--- src/rtl/bin_to_bcd_seq_pkg.sv ---
// Shared types and constants for the sequential binary-to-BCD converter.
// State encodings and the decimal range limit live here.
package bin_to_bcd_seq_pkg;

  localparam int unsigned BCD_DIGIT_W = 4;
  localparam int unsigned MAX_VAL     = 999;

  typedef enum logic [1:0] {
    StIdle   = 2'd0,
    StConv   = 2'd1,
    StFinish = 2'd2
  } state_e;

  // Largest value representable in `digits` decimal digits.
  function automatic int unsigned max_val(input int unsigned digits);
    int unsigned m;
    m = 1;
    for (int unsigned i = 0; i < digits; i++) begin
      m = m * 10;
    end
    return m - 1;
  endfunction

endpackage

--- src/rtl/bin_to_bcd_seq_if.sv ---
// Request/result bundle between the binary datapath and the BCD converter.
interface bin_to_bcd_seq_if
  import bin_to_bcd_seq_pkg::*;
#(
  parameter int unsigned BIN_W  = 10,
  parameter int unsigned DIGITS = 3
);

  logic                          start;
  logic [BIN_W-1:0]              bin_in;
  logic                          busy;
  logic                          done;
  logic                          overflow;
  logic [BCD_DIGIT_W*DIGITS-1:0] bcd_out;

  modport master (
    output start, bin_in,
    input  busy, done, overflow, bcd_out
  );

  modport slave (
    input  start, bin_in,
    output busy, done, overflow, bcd_out
  );

endinterface

--- src/rtl/bin_to_bcd_seq_bcd_add3.sv ---
// One double-dabble digit correction: add 3 when the digit is 5 or more.
module bcd_add3 (
  input  logic [3:0] i_digit,
  output logic [3:0] o_digit
);

  assign o_digit = (i_digit >= 4'd5) ? i_digit + 4'd3 : i_digit;

endmodule

--- src/rtl/bin_to_bcd_seq.sv ---
// Sequential double-dabble converter: one bit per cycle, result held until the next done.
// Out-of-range inputs are flagged and reported as all nines.
module bin_to_bcd_seq
  import bin_to_bcd_seq_pkg::*;
#(
  parameter int unsigned BIN_W  = 10,
  parameter int unsigned DIGITS = 3
) (
  input logic              i_clk,
  input logic              i_rst_n,
  bin_to_bcd_seq_if.slave  bus
);

  localparam int unsigned SCR_W  = BCD_DIGIT_W * DIGITS;
  localparam int unsigned CNT_W  = $clog2(BIN_W + 1);
  localparam logic [31:0] MAX_V  = 32'(max_val(DIGITS));
  localparam logic [CNT_W-1:0] LAST_IT = CNT_W'(BIN_W - 1);

  state_e           r_state;
  logic [BIN_W-1:0] r_shreg;
  logic [SCR_W-1:0] r_scratch;
  logic [SCR_W-1:0] r_bcd;
  logic [CNT_W-1:0] r_cnt;
  logic             r_ovf_pend;
  logic             r_ovf;
  logic             r_busy;
  logic             r_done;

  logic [SCR_W-1:0] w_adj;
  logic             w_over;

  for (genvar i = 0; i < DIGITS; i++) begin : g_add3
    bcd_add3 u_add3 (
      .i_digit (r_scratch[i*BCD_DIGIT_W +: BCD_DIGIT_W]),
      .o_digit (w_adj[i*BCD_DIGIT_W +: BCD_DIGIT_W])
    );
  end

  assign w_over = 32'(bus.bin_in) > MAX_V;

  always_ff @(posedge i_clk or negedge i_rst_n) begin
    if (!i_rst_n) begin
      r_state    <= StIdle;
      r_shreg    <= '0;
      r_scratch  <= '0;
      r_bcd      <= '0;
      r_cnt      <= '0;
      r_ovf_pend <= 1'b0;
      r_ovf      <= 1'b0;
      r_busy     <= 1'b0;
      r_done     <= 1'b0;
    end else begin
      r_done <= 1'b0;
      unique case (r_state)
        StIdle: begin
          if (bus.start) begin
            r_shreg    <= bus.bin_in;
            r_scratch  <= '0;
            r_cnt      <= '0;
            r_ovf_pend <= w_over;
            r_busy     <= 1'b1;
            r_state    <= StConv;
          end
        end
        StConv: begin
          // Corrected digits and the shift register move left as one word.
          r_scratch <= {w_adj[SCR_W-2:0], r_shreg[BIN_W-1]};
          r_shreg   <= {r_shreg[BIN_W-2:0], 1'b0};
          r_cnt     <= r_cnt + CNT_W'(1);
          if (r_cnt == LAST_IT) begin
            r_state <= StFinish;
          end
        end
        StFinish: begin
          r_bcd   <= r_ovf_pend ? {DIGITS{4'h9}} : r_scratch;
          r_ovf   <= r_ovf_pend;
          r_done  <= 1'b1;
          r_busy  <= 1'b0;
          r_state <= StIdle;
        end
        default: r_state <= StIdle;
      endcase
    end
  end

  assign bus.busy     = r_busy;
  assign bus.done     = r_done;
  assign bus.overflow = r_ovf;
  assign bus.bcd_out  = r_bcd;

endmodule

--- src/flat_wrapper.sv ---
// flat-port wrapper written by rule: the top's interface ports become plain ports
module bin_to_bcd_seq_flat import bin_to_bcd_seq_pkg::*;
#(
  parameter int unsigned BIN_W  = 10,
  parameter int unsigned DIGITS = 3
)
  (i_clk, i_rst_n, bus_start, bus_bin_in, bus_busy, bus_done, bus_overflow, bus_bcd_out);
  bin_to_bcd_seq_if #(.BIN_W(BIN_W), .DIGITS(DIGITS)) bus_i ();
  input logic i_clk;
  input logic i_rst_n;
  input wire logic [$bits(bus_i.start)-1:0] bus_start;
  input wire logic [$bits(bus_i.bin_in)-1:0] bus_bin_in;
  output wire logic [$bits(bus_i.busy)-1:0] bus_busy;
  output wire logic [$bits(bus_i.done)-1:0] bus_done;
  output wire logic [$bits(bus_i.overflow)-1:0] bus_overflow;
  output wire logic [$bits(bus_i.bcd_out)-1:0] bus_bcd_out;
  assign bus_i.start = bus_start;
  assign bus_i.bin_in = bus_bin_in;
  assign bus_busy = bus_i.busy;
  assign bus_done = bus_i.done;
  assign bus_overflow = bus_i.overflow;
  assign bus_bcd_out = bus_i.bcd_out;
  bin_to_bcd_seq #(.BIN_W(BIN_W), .DIGITS(DIGITS)) u_core (.i_clk(i_clk), .i_rst_n(i_rst_n), .bus(bus_i));
endmodule
--- config.mk ---
export PLATFORM = ihp-sg13g2
export DESIGN_NAME = bin_to_bcd_seq_flat
export DESIGN_NICKNAME = d
export VERILOG_FILES = /design/src/rtl/bin_to_bcd_seq_pkg.sv /design/src/rtl/bin_to_bcd_seq_if.sv /design/src/rtl/bin_to_bcd_seq_bcd_add3.sv /design/src/rtl/bin_to_bcd_seq.sv /design/src/flat_wrapper.sv
export SDC_FILE = /design/constraint.sdc
export NUM_CORES = 1
export LEC_CHECK = 0
export BUFFER_PORTS_ARGS = -buffer_cell sg13g2_buf_2
export CAP_MARGIN = 25
export CORE_MARGIN = 20
export CORE_UTILIZATION = 40
export CTS_BUF_LIST = sg13g2_buf_8
export DETAILED_ROUTE_END_ITERATION = 10
export RECOVER_POWER = 100
export SYNTH_ARGS = -nofsm -noshare
export SYNTH_HDL_FRONTEND = slang
export SYNTH_SLANG_ARGS = --single-unit
--- constraint.sdc ---
create_clock -name i_clk -period 1 [get_ports i_clk]
set_input_delay 0.2 -clock i_clk [delete_from_list [all_inputs] [get_ports i_clk]]
set_output_delay 0.2 -clock i_clk [all_outputs]
set_load 0.1 [all_outputs]
==> results.sh, run 1 <==
export IMPL_status="complete, no violations"
export IMPL_fin_skew_ns=0.00277
export IMPL_p_comb_share_pct=30.3
export IMPL_power_share_switching_pct=31.2
export IMPL_die_area_sq_um=18600
export IMPL_multi_input_area_sq_um=1320
export IMPL_fin_crit_ns=0.892
export IMPL_grt_max_degree=9
export IMPL_die_h_um=136
export IMPL_slew_headroom_pct=83.4
export IMPL_synthTopCellsByArea="dfrbpq_1, o21ai_1, a21oi_1"
export IMPL_fin_util_pct=48.9
export IMPL_portBuffers=27
export IMPL_clockRootBuffer="buf_8"
export IMPL_syn2layout_area_growth_pct=14.5
export IMPL_yosys_area_top_type="dfrbpq_1"
export IMPL_ir_worst_vdd_v=0.00870
export IMPL_dr_pass1_iters=4
export IMPL_yosys_warnings=1
export IMPL_fin_crit_sh_pct=89.2
export IMPL_worstPathArrival_ns=0.93
export IMPL_first_iter_violations=58
export IMPL_synth_most_common_cell="dfrbpq_1"
export IMPL_path_max_fanout=8
export IMPL_startpoint_type="register"
export IMPL_fanout_violations=0
export IMPL_place_congestion=0.500
export IMPL_switching_power_uw=2110
export IMPL_placementRows=24
export IMPL_clock_sinks=44
export IMPL_drt_wl_total_um=5940
export IMPL_tightest_slew_ns=0.417
export IMPL_hold_buffers=0
export IMPL_grt_pass1_wl_um=9500
export IMPL_hold_ws_ns=0.225
export IMPL_postRouteAntennaNets=0
export IMPL_required_ns=1.04
export IMPL_clk_latency_ns=0.17
export IMPL_hold_class="in -> reg"
export IMPL_rsz0062_at_grt="no"
export IMPL_synth_top_area_share_pct=58.0
export IMPL_cts_made_buffers=9
export IMPL_ctsHtreeMaxLevel=3
export IMPL_grt_usage_pct=4.78
export IMPL_cts_tree="done"
export IMPL_grt_overflow=0
export IMPL_end_kind="register"
export IMPL_final_nets=277
export IMPL_syn_inst=213
export IMPL_synth_cell_types=26
export IMPL_grt_use_metal3_pct=8.44
export IMPL_syn_nets=226
export IMPL_wire_per_inst_um=22.3
export IMPL_metal3_length_um=2840
export IMPL_synth_seq_cells=44
export IMPL_wl_metal4_um=78
export IMPL_maxCapViolCount=0
export IMPL_die_w_um=136
export IMPL_diodes=0
export IMPL_clock_path_buffers=2
export IMPL_ys_seq_area_share_pct=58.0
export IMPL_clock_fmax_mhz=1120
export IMPL_leakage_uw=0.301
export IMPL_n_tap_cell=0
export IMPL_synth_cells_most_frequent="dfrbpq_1, o21ai_1, nand2_1, a21oi_1, inv_1"
export IMPL_dp_hpwl_um=4550
export IMPL_grt_busiest_layer="Metal2"
export IMPL_metal4_usage_pct=0
export IMPL_power_density_nw_per_um2=1590
export IMPL_syn_area_per_cell_sq_um=17.5
export IMPL_setup_viol=0
export IMPL_initial_utilization_pct=42.7
export IMPL_antenna_found_initial=0
export IMPL_power_frac_clock_pct=16.4
export IMPL_drcViolationCount=0
export IMPL_internal_power_uw=4660
export IMPL_finalSetupTns_ns=0
export IMPL_grt_pass1_vias=1599
export IMPL_metal2_usage_pct=10.9
export IMPL_hold_viol=0
export IMPL_clk_pin_slew_ns=0.03
export IMPL_core_sq_um=8710
export IMPL_synth_area_sq_um=3720
export IMPL_worstSetupPathType="reg -> reg"
export IMPL_drv_slew=0
export IMPL_seqPwrFrac_pct=53.3
export IMPL_drive_gt1_share_pct=15.8
export IMPL_num_io_pins=28
export IMPL_seq_area_sq_um=2160
export IMPL_via_count=1579
export IMPL_synth_ff_type="dfrbpq_1"
export IMPL_vias_per_cell=5.94
export IMPL_routedLengthmetal2_um=3020
export IMPL_n_fill_cell=511
==> per-stage QoR <==
| step | instances | setup slack, ns | area (sq um) | total power [uW] |
|---|---|---|---|---|
| 2_1_floorplan | 213 | 0.112 | 3720 | 5220 |
| 3_3_place_gp | 252 | 0.0672 | 4060 | 5640 |
| 3_5_place_dp | 252 | 0.0236 | 4060 | 5690 |
| 4_1_cts | 265 | 0.0157 | 4300 | 6820 |
| 5_1_grt | 266 | 0.0414 | 4260 | 7110 |
| 6_report | 266 | 0.108 | 4260 | 6770 |
==> final timing paths <==
| check | from | end | slack [ns] | cells past startpoint |
|---|---|---|---|---|
| max in group asynchronous | i_rst_n | u_core.bus.bcd_out[0] | 0.16 | 3 |
| max | u_core.r_state[0] | u_core.r_shreg[5] | 0.11 | 5 |
| min in group asynchronous | i_rst_n | u_core.r_scratch[4] | 0.33 | 1 |
| max reg2reg | u_core.r_state[0] | u_core.r_shreg[5] | 0.11 | 5 |
| min reg2reg | u_core.bus.bcd_out[9] | u_core.bus.bcd_out[9] | 0.28 | 2 |
| min | bus_bin_in[0] | u_core.r_shreg[0] | 0.23 | 3 |
==> state kept, by name, indices dropped and copies added, names as in the netlist <==
name	cells
u_core.r_ovf_pend	1
u_core.r_state	2
u_core.r_cnt	4
u_core.r_shreg	10
u_core.bus.bcd_out	12
u_core.bus.overflow	1
u_core.bus.busy	1
u_core.r_scratch	12
u_core.bus.done	1
==> power groups by stage <==
stage | sequential, uW | clock [uW] | combinational (uW)
2_1_floorplan | 4130 | 0 | 1090
3_3_place_gp | 3610 | 0 | 2030
3_5_place_dp | 3630 | 0 | 2060
4_1_cts | 3610 | 1140 | 2070
5_1_grt | 3660 | 1210 | 2250
6_report | 3610 | 1110 | 2050
==> critical path: stages (launching register included) <==
cell	delay, ns
dfrbpq_2	0.22
nor2_1	0.06
or2_1	0.17
buf_8	0.11
buf_8	0.08
o21ai_1	0.10
==> cell families (layout without fill, tap and decap cells) <==
logic type	count (synthesis)	after routing	share of synthesized area [%]
buffers and inverters	27	80	6.59
DFF	44	44	58.0
muxes	3	3	1.46
xor gates and xnor gates	3	3	1.17
AOI/OAI and AO/OA	60	60	15.4
and+or+nand+nor	76	76	17.4
==> cell usage in the layout (no fill, tap or decap) <==
master,instances
nor4_1,1
or2_1,4
a22oi_1,11
nor2b_1,1
dfrbpq_2,1
nand3_1,3
buf_1,23
inv_1,20
nand2_1,23
nor2b_2,2
a21oi_1,19
nand3b_1,1
buf_4,1
and2_1,6
a21o_1,2
mux2_1,3
xnor2_1,3
o21ai_1,28
nand2b_2,2
nor2_1,12
dfrbpq_1,43
buf_8,11
nand4_1,2
nand2b_1,7
buf_2,25
nor3_1,12
==> per-layer routing <==
metal	vias to the layer above	share of wire, %
Metal1	865	-
Metal2	698	51
Metal3	16	48
Metal4	0	1.3
Metal5	-	0
==> final cells by class <==
class	instances	area share, %
clock buffer	9	4.99
clock inverter	4	0.512
inverter	16	2.05
multi-input combinational	142	31.1
sequential	44	50.7
timing repair buffer	51	10.7
==> timing repair <==
item | CTS | global route
setup buffers | 0 | 1
setup endpoints to repair | 0 | 12
endpoints found under the hold margin | 0 | 0
gates resized for setup | 0 | 3
(Power assumes the default switching activity.)
==> run 2: changes to the inputs <==
Settings changed: CELL_PAD_IN_SITES_DETAIL_PLACEMENT set to 1, CELL_PAD_IN_SITES_GLOBAL_PLACEMENT set to 1, PLACE_DENSITY_LB_ADDON set to 0.1.
==> results.sh, run 2 (synthesized netlist as in run 1, its figures left out) <==
export IMPL_hold_depth=3
export IMPL_hold_start="bus_bin_in[0]"
export IMPL_tightest_slew_ns=0.423
export IMPL_dp_hpwl_um=5330
export IMPL_drv_slew=0
export IMPL_hold_viol=0
export IMPL_grt_pass1_vias=1745
export IMPL_critPathMaxStageDelay_ns=0.21
export IMPL_crit_reg2reg_launch="u_core.r_state[0]"
export IMPL_clk_pin_slew_ns=0.03
export IMPL_diodes=0
export IMPL_fanout_violations=0
export IMPL_grt_max_degree=9
export IMPL_hold_class="in -> reg"
export IMPL_vias_per_cell=6.18
export IMPL_drt_wl_total_um=6800
export IMPL_r2r_cells=5
export IMPL_clock_path_buffers=2
export IMPL_final_nets=281
export IMPL_placementRows=24
export IMPL_postRouteAntennaNets=0
export IMPL_required_ns=1.03
export IMPL_fin_crit_sh_pct=92.8
export IMPL_reg2reg_slack_ns=0.07
export IMPL_holdPathEnd="u_core.r_shreg[0]"
export IMPL_finalSetupTns_ns=0
export IMPL_place_congestion=0.483
export IMPL_final_common_cell="dfrbpq_1"
export IMPL_initial_utilization_pct=42.7
export IMPL_drive_gt1_share_pct=14.1
export IMPL_die_h_um=136
export IMPL_fin_crit_ns=0.928
export IMPL_power_density_nw_per_um2=1580
export IMPL_routedLengthmetal2_um=3730
export IMPL_num_io_pins=28
export IMPL_final_cell_mix="dfrbpq_1, buf_1, o21ai_1"
export IMPL_grt_overflow=0
export IMPL_die_w_um=136
export IMPL_worstSetupPathType="reg -> reg"
export IMPL_dr_pass1_iters=4
export IMPL_clock_fmax_mhz=1080
export IMPL_end_kind="register"
export IMPL_setup_viol=0
export IMPL_slew_headroom_pct=83.1
export IMPL_drcViolationCount=0
export IMPL_core_sq_um=8710
export IMPL_grt_usage_pct=5.37
export IMPL_grt_pass1_wl_um=10900
export IMPL_die_area_sq_um=18600
export IMPL_wl_metal4_um=162
export IMPL_rsz0062_at_grt="no"
export IMPL_metal3_length_um=2900
export IMPL_syn2layout_area_growth_pct=15.3
export IMPL_clk_latency_ns=0.17
export IMPL_cts_tree="done"
export IMPL_status="complete, no violations"
export IMPL_via_count=1668
export IMPL_r2r_end="u_core.r_shreg[2]"
export IMPL_critPathSlowestCell="dfrbpq_1"
export IMPL_path_cells="buf_1, nor2b_2, buf_1, a22oi_1, o21ai_1"
export IMPL_worstPathArrival_ns=0.96
export IMPL_path_max_fanout=7
export IMPL_cpMostUsedCell="buf_1"
export IMPL_cts_made_buffers=9
export IMPL_ir_worst_vdd_v=0.00981
export IMPL_antenna_found_initial=0
export IMPL_portBuffers=27
export IMPL_clock_sinks=44
export IMPL_first_iter_violations=82
export IMPL_dr_max_layer_used="Metal4"
export IMPL_clockRootBuffer="buf_8"
export IMPL_startpoint_type="register"
export IMPL_ctsHtreeMaxLevel=3
export IMPL_leakage_uw=0.274
export IMPL_wire_per_inst_um=25.2
export IMPL_maxCapViolCount=0
export IMPL_fin_area_sq_um=4290
export IMPL_n_tap_cell=0
export IMPL_fin_skew_ns=0.00189
export IMPL_postPlaceCellArea_sq_um=4100
[run 2: worst max-delay path: cells and delay by family, from the launching register on]
family / cells / cell delay (ns)
buf+inv: 2 / 0.31
simple gates: 1 / 0.07
compound gates: 2 / 0.20
flops: 1 / 0.21
[run 2: worst max-delay path by stage]
stage / from / to / slack [ns] / cells past startpoint
CTS: u_core.r_state[0] / u_core.r_ovf_pend / 0.04 / 4
finish: u_core.r_state[0] / u_core.r_shreg[2] / 0.07 / 5
floorplan: u_core.r_state[0] / u_core.r_cnt[3] / 0.11 / 6
detailed placement: u_core.r_state[0] / u_core.r_ovf_pend / 0.05 / 4
global placement: u_core.r_state[0] / u_core.r_ovf_pend / 0.08 / 4
global route: u_core.r_state[1] / u_core.bus.bcd_out[10] / 0.007 / 4
[run 2: per-stage QoR]
step	hold slack (ns)	power (uW)	instances	util, %	setup slack (ns)
6_report	0.234	6780	270	49.2	0.0716
4_1_cts	0.234	6840	267	49.8	0.0401
2_1_floorplan	0.262	5220	213	-	0.112
5_1_grt	0.245	7140	270	49.2	0.00706
3_5_place_dp	0.275	5710	254	47.1	0.0512
3_3_place_gp	0.270	5590	254	47.1	0.0774
[run 2: cell type report]
| type | count | area, sq um |
|---|---|---|
| fill | 599 | 4420 |
| sequential | 44 | 2160 |
| multi-input combinational | 142 | 1320 |
| timing repair buffer | 55 | 488 |
| clock buffer | 9 | 212 |
| inverter | 16 | 87.1 |
| clock inverter | 4 | 21.8 |
[run 2: where the power goes]
part           switching (uW)  total, uW  internal, uW
Clock                     443       1120           673
Combinational            1400       2080           680
Sequential                324       3590          3270
[run 2: per-layer routing]
metal	vias to the layer above	track usage (%)
Metal1	874	-
Metal2	760	14.3
Metal3	34	7.93
Metal4	0	0
Metal5	-	0
[run 2: what timing repair did]
action,4_1_cts,5_1_grt
setup buffers,0,3
endpoints found under the setup margin,0,3
hold buffers,0,0
resized for setup,0,1
hold endpoints to repair,0,0
